$ cat src/rtl/instr_fetch_unit.sv
// Fetch stage ahead of Main_Decoder: owns the PC, fetches one instruction word at a time
// over a req/rvalid handshake and holds it until the core acknowledges execution.
module instr_fetch_unit #(
    parameter logic [31:0] RESET_PC  = 32'h0000_0000,
    parameter logic [31:0] NOP_INSTR = 32'h0000_0013
) (
    input  logic        clk,
    input  logic        reset,
    output logic        imem_req,
    output logic [31:0] imem_addr,
    input  logic        imem_rvalid,
    input  logic [31:0] imem_rdata,
    output logic        instr_valid,
    output logic [31:0] instr,
    output logic [6:0]  op,
    output logic [31:0] pc,
    output logic [31:0] pc_plus4,
    input  logic        instr_ack,
    input  logic        PCSrc,
    input  logic [31:0] PCTarget,
    output logic        fetch_err
);

    typedef enum logic [2:0] {
        StBoot,
        StReq,
        StWait,
        StHold,
        StErr
    } state_e;

    state_e      state_q, state_d;
    logic [31:0] pc_q, pc_d;
    logic [31:0] instr_q, instr_d;
    logic [31:0] pc_inc;
    logic [31:0] target;
    logic        ack_taken;
    logic        rsp_taken;
    logic        target_misaligned;

    assign pc_inc            = pc_q + 32'd4;
    assign target            = PCSrc ? PCTarget : pc_inc;
    assign ack_taken         = (state_q == StHold) && instr_ack;
    assign rsp_taken         = (state_q == StWait) && imem_rvalid;
    // Sequential pc+4 from an aligned pc can never be misaligned.
    assign target_misaligned = PCSrc && (PCTarget[1:0] != 2'b00);

    always_ff @(posedge clk) begin
        if (reset) begin
            state_q <= StBoot;
            pc_q    <= RESET_PC;
            instr_q <= NOP_INSTR;
        end else begin
            state_q <= state_d;
            pc_q    <= pc_d;
            instr_q <= instr_d;
        end
    end

    always_comb begin
        state_d = state_q;
        unique case (state_q)
            StBoot: state_d = StReq;
            StReq:  state_d = StWait;
            StWait: if (imem_rvalid) state_d = StHold;
            StHold: begin
                if (instr_ack) state_d = target_misaligned ? StErr : StReq;
            end
            StErr:  state_d = StErr;
            default: state_d = StBoot;
        endcase
    end

    always_comb begin
        pc_d    = pc_q;
        instr_d = instr_q;
        if (rsp_taken) begin
            instr_d = imem_rdata;
        end
        if (ack_taken) begin
            pc_d    = target;
            instr_d = NOP_INSTR;
        end
    end

    always_comb begin
        imem_req    = (state_q == StReq);
        instr_valid = (state_q == StHold);
        fetch_err   = (state_q == StErr);
        imem_addr   = pc_q;
        pc          = pc_q;
        pc_plus4    = pc_inc;
        instr       = instr_q;
        op          = instr_q[6:0];
    end

endmodule

$ cat config.mk
export PLATFORM = asap7
export DESIGN_NAME = instr_fetch_unit
export DESIGN_NICKNAME = d
export VERILOG_FILES = /design/src/rtl/instr_fetch_unit.sv
export SDC_FILE = /design/constraint.sdc
export NUM_CORES = 1
export LEC_CHECK = 0
export BUFFER_PORTS_ARGS = -buffer_cell BUFx4_ASAP7_75t_R
export CORE_MARGIN = 1
export CORE_UTILIZATION = 44
export CORNER = TC
export CTS_CLUSTER_SIZE = 28
export DETAILED_ROUTE_END_ITERATION = 8
export GPL_TIMING_DRIVEN = 1
export PLACE_DENSITY_LB_ADDON = 0.12
export SLEW_MARGIN = 20
export SYNTH_ARGS = -nofsm -noshare
export SYNTH_HDL_FRONTEND = slang
export SYNTH_SLANG_ARGS = --single-unit
export TNS_END_PERCENT = 1
$ cat constraint.sdc
# times in ps, capacitances in fF
create_clock -name clk -period 330 [get_ports clk]
set_clock_uncertainty 15 [all_clocks]
set_input_delay 33 -clock clk [delete_from_list [all_inputs] [get_ports clk]]
set_output_delay 33 -clock clk [all_outputs]
set_load 3 [all_outputs]
# [After elaboration in Yosys (flattened, before gate mapping)]
# Cells that the tools add are included.
[totals] ff_bits=67 in_bits=69 out_inout_bits=138 elab_cells=22
[classes] addsub=1 n_eq_ne=6 muxes=5 reduce_logical=7
[op_table] cell="adder 32 x 3 -> 32 bit (second input constant)" count=1
[op_table] cell="2-to-1 mux 32 bit" count=1
[op_table] cell="case mux 3 bit (5 select lines)" count=1
[op_table] cell="2-to-1 mux 3 bit" count=3
[op_table] cell="equality test 3 x 2 -> 1 bit (second input constant)" count=2
[op_table] cell="equality test 3 x 1 -> 1 bit (second input constant)" count=1
[op_table] cell="equality test 3 bit (second input constant)" count=1
[op_table] cell="logical AND 1 bit" count=3
[op_table] cell="zero test 3 bit" count=1
[op_table] cell="!= test 2 x 1 -> 1 bit (second input constant)" count=1
[op_table] cell="!= test 2 bit (second input constant)" count=1
[op_table] cell="AND reduction 2 bit" count=1
[op_table] cell="nonzero test 2 bit" count=1
[op_table] cell="OR reduction 2 bit" count=1

# [Depth between registers and ports, before layout]
# Gate-level depths: netlist of run 1.
[logic_depth] ltp_word=5 ltp_mapped=8 mapped_depth_nobuf=5

# [Worst setup path after synthesis of run 1]
# Ideal clock, no wire load.
[synth_timing] path_type="register to output" start="reg pc_q[2] (netlist: imem_addr[2])" end="out pc_plus4[21]" t_arrival_ps=310.8 required_time_ps=282.0 path_slack_ps=-28.8 stages_incl_launch_ff=8 n_path_buf=2 path_cell_list="DFFHQNx1 > OR5x1 > BUFx6f > OR4x2 > BUFx6f > NOR3x1 > AO21x1 > AND2x2"
[synth_between] elab_chain_len=1
[synth_lines] item="start, declared" line_no="33" text="logic [31:0] pc_q, pc_d;"
[synth_lines] item="start signal, assigned" line_no="55" text="pc_q <= pc_d;"
[synth_lines] item="adder 32 x 3 -> 32 bit" line_no="41" text="assign pc_inc = pc_q + 32'd4;"
[synth_lines] item="end, declared" line_no="17" text="output logic [31:0] pc_plus4,"
# No other way between the ends.

# [Worst setup path after layout of run 1]
[layout_timing] start="reg pc_q[2] (netlist: imem_addr[2])" end="out pc_plus4[17]"
# Same word-level chain as after synthesis.

==> metrics.yaml, run 1 <==
n_antenna_cell: 0
final_cell_mix: "BUFx4 (203), INVx1 (76), DFFHQNx1 (66)"
grt_pass1_wl_microns: 2530
worst_pin_slew_ps: 96.7
synth.avg_cell_area_sq_um: 0.117
h-tree-depth: 3
design_area_sq_um: 85.6
core_area_sq_um: 129
dieArea_sq_um: 181
fmax_ghz: 2.53
hold_path_class: "in -> reg"
layout_commonest_cell: "BUFx4"
cts_tree: "built"
outcome: "complete, but fails checks"
grt_pass1_vias: 5271
clk_pin_slew_ps: 25
violations: "negative setup slack"
row_count: 42
critical_path_buf_inv_count: 3
crit_type: "reg -> out"
die_y_microns: 13.5
p_per_area_mw_per_mm2: 6850
vias: 5383
critPathMaxStageDelay_ps: 63
required_ps: 282
grt.total_usage: 0.110
slew_viol_final: 0
dp_hpwl_microns: 1210
areaGrowthSynthToFinish_pct: 48.3
drtIter0Drc: 117
rsz0062_at_grt: "true"
ys_types: 30
layout_setup_ws_ps: -65.8
drcViolationCount: 0
cp_max_fo: 7
syn_inst: 494
dp_slack_ps: -2.94
critPathCaptureType: "output pin"
vias_per_cell: 6.59
slew_headroom: 0.698
drive_gt1_frac: 0.566
wl_per_cell_microns: 1.99
ant_nets: 0
place_area_sq_um: 79.5
cts_root_buf: "BUFx4"
seq_area_frac_synth: 0.338
cts_buffer_depth: 2
nets: 797
cp_top_family: "simple AND/OR/NAND/NOR gates"
gp_congestion: 0.591
hold_viol: 0
synth_seq_cells: 67
grt_overflow: 0
ys_warn_count: 1
slowest_stage: "DFFHQNx2"
path_cells: "OR5x1 > OR4x2 > BUFx6f > BUFx3 > XNOR2x2 > BUFx4"
start_kind: "flip-flop"
period_share: 1.20
insertion_delay_ps: 65
initial_core_util: 0.447
ios: 207
wl_microns: 1630
cts.sinks: 67
finalCriticalPeriod_ps: 396
synth_area_sq_um: 57.7
max_cap_viol_count: 0
fill_cells: 704
worstPathArrival_ps: 348
drt_first_pass_iters: 3
io_buffers: 206
setup-violations-final: 25
grt_max_degree: 49
synth.net_count: 563
peakVddDrop_mv: 3.12
die_x_microns: 13.5
cts_buffers: 9
p_leak_nw: 103
[cell usage after synthesis]
| cell | n | share of area |
|---|---|---|
| AND2x2 | 13 | 0.020 |
| AND3x1 | 5 | 0.0076 |
| AND4x1 | 2 | 0.0035 |
| AND5x1 | 1 | 0.0020 |
| AO21x1 | 35 | 0.053 |
| AO21x2 | 2 | 0.0035 |
| AO22x1 | 4 | 0.0091 |
| AO32x1 | 26 | 0.053 |
| AOI21x1 | 6 | 0.012 |
| BUFx2 | 69 | 0.087 |
| BUFx3 | 1 | 0.0015 |
| BUFx6f | 3 | 0.0076 |
| DFFHQNx1 | 67 | 0.34 |
| INVx1 | 76 | 0.058 |
| NAND2x1 | 40 | 0.061 |
| NOR2x1 | 8 | 0.012 |
| NOR2x2 | 1 | 0.0025 |
| NOR3x1 | 3 | 0.0083 |
| OA211x2 | 32 | 0.065 |
| OA21x2 | 12 | 0.021 |
| OA22x2 | 1 | 0.0025 |
| OAI21x1 | 10 | 0.020 |
| OAI22x1 | 2 | 0.0051 |
| OR2x2 | 16 | 0.024 |
| OR3x1 | 17 | 0.026 |
| OR4x1 | 13 | 0.023 |
| OR4x2 | 1 | 0.0020 |
| OR5x1 | 7 | 0.014 |
| XNOR2x2 | 20 | 0.056 |
| XOR2x2 | 1 | 0.0028 |
[through the flow]
stage	setup TNS (ps)	util	total power [W]	cells	hold WS, ps
global placement	-3.30	0.615	0.000400	752	53.2
CTS	-1284	0.661	0.000589	815	0.0765
detailed placement	-7.20	0.615	0.000401	752	53.3
global route	-1466	0.663	0.000603	817	0.234
floorplan	-42.6	-	0.000349	494	25.1
finish	-1259	0.663	0.000587	817	0.910
[worst min-delay path, stage by stage]
cell and delay [ps]:
BUFx4 22, AO32x1 23, AO21x1 18
[state kept, by name (all words and copies together) (netlist names)]
register   cells
imem_addr     32
instr         32
state_q        3
[per-layer routing]
layer / routed length [microns] / share of wire / track usage
M3: 756 / 0.46 / 0.217
M4: 170 / 0.10 / 0.0379
M5: 108 / 0.066 / 0.0522
M6: 0 / 0 / 0
M2: 592 / 0.36 / 0.230
M7: 0 / 0 / 0
[what timing repair did]
| item | 4_1_cts | 5_1_grt |
|---|---|---|
| pin swaps | 13 | 5 |
| hold endpoints to repair | 41 | 2 |
| setup buffers | 5 | 0 |
| hold buffers | 42 | 2 |
| resized for setup | 23 | 2 |
| endpoints found under the setup margin | 24 | 27 |
| cloned | 0 | 0 |
[cell families (layout without fill, tap and decap cells)]
logic type	count (synthesis)	after routing	synth area share
buf+inv	149	388	0.154
compound gates	130	130	0.244
flops	67	67	0.338
simple gates	127	127	0.206
xor+xnor	21	21	0.0583
[power by group]
| part | internal, W | switching (W) | leakage, nW |
|---|---|---|---|
| clock network | 0.0000913 | 0.0000950 | 2.36 |
| logic | 0.0000776 | 0.0000600 | 86.1 |
| registers | 0.000255 | 0.00000724 | 14.8 |
| total | 0.000424 | 0.000162 | 103 |
[cell type report]
type,instances,area [sq um],area share
clock buffers,11,1.47,0.0172
well taps,84,2.45,0.0286
multi-input cells,278,29.5,0.345
flip-flops and latches,67,19.6,0.228
repair buffers,296,28.9,0.338
clock inverters,5,0.394,0.00460
inverters,76,3.32,0.0388
[final timing paths]
path	start	end	slack [ps]	cells past startpoint
hold / removal	PCTarget[16]	imem_addr[16]	0.9	3
hold reg to reg	instr[4]	instr[4]	54	2
setup / recovery	imem_addr[2]	pc_plus4[17]	-66	6
setup reg to reg	imem_addr[2]	imem_addr[25]	-12	7
Power figures use the tool's default switching activity.
==> inputs of run 2 (changes only) <==
CORE_UTILIZATION = 25   (was 44)
==> run 2 against run 1 <==
  * The run still ends with negative setup slack unresolved
  * Hold slack improved by 2.9 ps
  * Global-route usage fell by 3.5 points
  * Total power rose by 13%
  * Setup slack got worse by 1.5 ps
  * Wire length rose by 13%
  * Clock power rose by 40%
  * Register-to-register slack improved by 28 ps
  * Via count rose by 1.1%
  * Fmax fell by 0.39%
  * Combinational power rose by 3%
  * Critical path type unchanged
==> metrics.yaml, run 2 (synthesized netlist as in run 1, its figures left out) <==
outcome: "complete, but fails checks"
violations: "negative setup slack"
grt_pass1_vias: 5337  # +1.3%
row_count: 55  # +31%
max_cap_viol_count: 0  # unchanged
drcViolationCount: 0  # unchanged
grt_max_degree: 32  # -35%
wl_microns: 1840  # +13%
seqCellArea_sq_um: 19.6  # unchanged
setup-violations-final: 23  # -8.0%
worst_pin_slew_ps: 93.1  # -3.59 ps
layout_commonest_cell: "BUFx4"
hp-start: "PCTarget[4]"
start_kind: "flip-flop"
drive_gt1_frac: 0.569  # +0.00275
n_antenna_cell: 0  # unchanged
cts_buffers: 9  # unchanged
fmax_ghz: 2.52  # -0.39%
io_buffers: 206  # unchanged
slew_viol_final: 0  # unchanged
h-tree-depth: 3  # unchanged
wl_m2_microns: 755  # +28%
slew_headroom: 0.709  # +0.0112
die_x_microns: 17.2  # +28%
period_share: 1.20  # +0.00469
clk_pin_slew_ps: 25  # about the same
crit_type: "reg -> out"
cp_max_fo: 5  # -2
dieArea_sq_um: 296  # +63%
wl_m3_microns: 824  # +9.0%
vias: 5443  # +1.1%
startpoint: "imem_addr[6]"
required_ps: 282  # about the same
finalCriticalPeriod_ps: 397  # +1.55 ps
core_area_sq_um: 225  # +74%
p_per_area_mw_per_mm2: 7570  # +10%
cts_root_buf: "BUFx4"
cts.sinks: 67  # unchanged
rsz0062_at_grt: "true"
wl_per_cell_microns: 2.16  # +8.5%
cts_tree: "built"
final_cell_mix: "BUFx4 (206), INVx1 (76), DFFHQNx1 (66)"
vias_per_cell: 6.40  # -2.8%
ant_nets: 0  # unchanged
dp_hpwl_microns: 1410  # +17%
wl_m4_microns: 163  # -4.1%
areaGrowthSynthToFinish_pct: 52.0
total_power_w: 0.000664  # +13%
die_y_microns: 17.2  # +28%
ios: 207  # unchanged
reg2reg_from: "imem_addr[6]"
drt_first_pass_iters: 4  # +1
critPathCaptureType: "output pin"
grt_pass1_wl_microns: 2820  # +11%
multi_input_comb_area_sq_um: 29.5  # -0.20%
grt_overflow: 0  # unchanged
nets: 804  # +0.88%
insertion_delay_ps: 65  # about the same
fill_cells: 1117  # +59%
worstPathArrival_ps: 349  # +2 ps
initial_core_util: 0.257  # -0.190
gp_congestion: 0.535  # -9.4%
hold_path_class: "in -> reg"
fin_hold_ws_ps: 3.83  # +2.92 ps
hold_viol: 0  # unchanged
highest_layer: "M5"
peakVddDrop_mv: 2.66  # -15%
cts_buffer_depth: 2  # unchanged
layout_setup_ws_ps: -67.3  # -1.55 ps
drtIter0Drc: 81  # -31%
grt.total_usage: 0.0743  # -0.0353
p_leak_nw: 104  # +0.97%
==> run 2: worst paths after layout <==
check / cells after the start / slack, ps / end
worst max-delay path: 6 / -67 / pc_plus4[26]
worst min register to register: 2 / 55 / imem_addr[15]
worst min-delay path: 3 / 4 / imem_addr[4]
worst max register to register: 6 / 16 / imem_addr[25]
==> run 2: power by group <==
part / internal (W) / switching (W)
logic: 0.0000802 / 0.0000618
registers: 0.000255 / 0.00000713
clock network: 0.000157 / 0.000102
total: 0.000493 / 0.000171
==> run 2: per-layer routing <==
layer | GRT usage | up-vias
M6 | 0 | 0
M4 | 0.0316 | 108
M2 | 0.169 | 2868
M7 | 0 | -
M1 | - | 2119
M3 | 0.138 | 348
M5 | 0.0258 | 0
==> run 2: repair_timing <==
| action | in CTS | in global routing |
|---|---|---|
| setup endpoints to repair | 23 | 23 |
| gates cloned | 0 | 0 |
| hold buffers | 50 | 6 |
| gates resized for setup | 17 | 1 |
| hold endpoints to repair | 48 | 6 |
| pin swaps | 9 | 1 |
| setup buffers | 0 | 0 |
==> run 2: layout make-up <==
cell class,count,share of cell area
Clock buffer,13,0.0277
Inverter,76,0.0379
Clock inverter,3,0.00581
Multi-Input combinational cell,278,0.336
Timing Repair Buffer,303,0.334
Sequential cell,67,0.223
Tap cell,110,0.0365
==> run 2: worst max-delay path, stage by stage (launching register included) <==
cell	delay, ps
DFFHQNx1	56
OR5x1	60
OR4x2	57
BUFx6f	26
NOR3x1	18
XNOR2x2	39
BUFx4	28
==> run 2: per-stage QoR <==
| stage | setup WS [ps] | cells | utilization | area [sq um] | setup TNS [ps] |
|---|---|---|---|---|---|
| 2_1_floorplan | -14.7 | 494 | - | 57.9 | -42.6 |
| 3_3_place_gp | 3.91 | 778 | 0.358 | 80.4 | 0 |
| 3_5_place_dp | 1.92 | 778 | 0.358 | 80.4 | 0 |
| 4_1_cts | -69.9 | 844 | 0.389 | 87.3 | -1167 |
| 5_1_grt | -79.0 | 850 | 0.391 | 87.8 | -1362 |
| 6_report | -67.3 | 850 | 0.391 | 87.8 | -1108 |
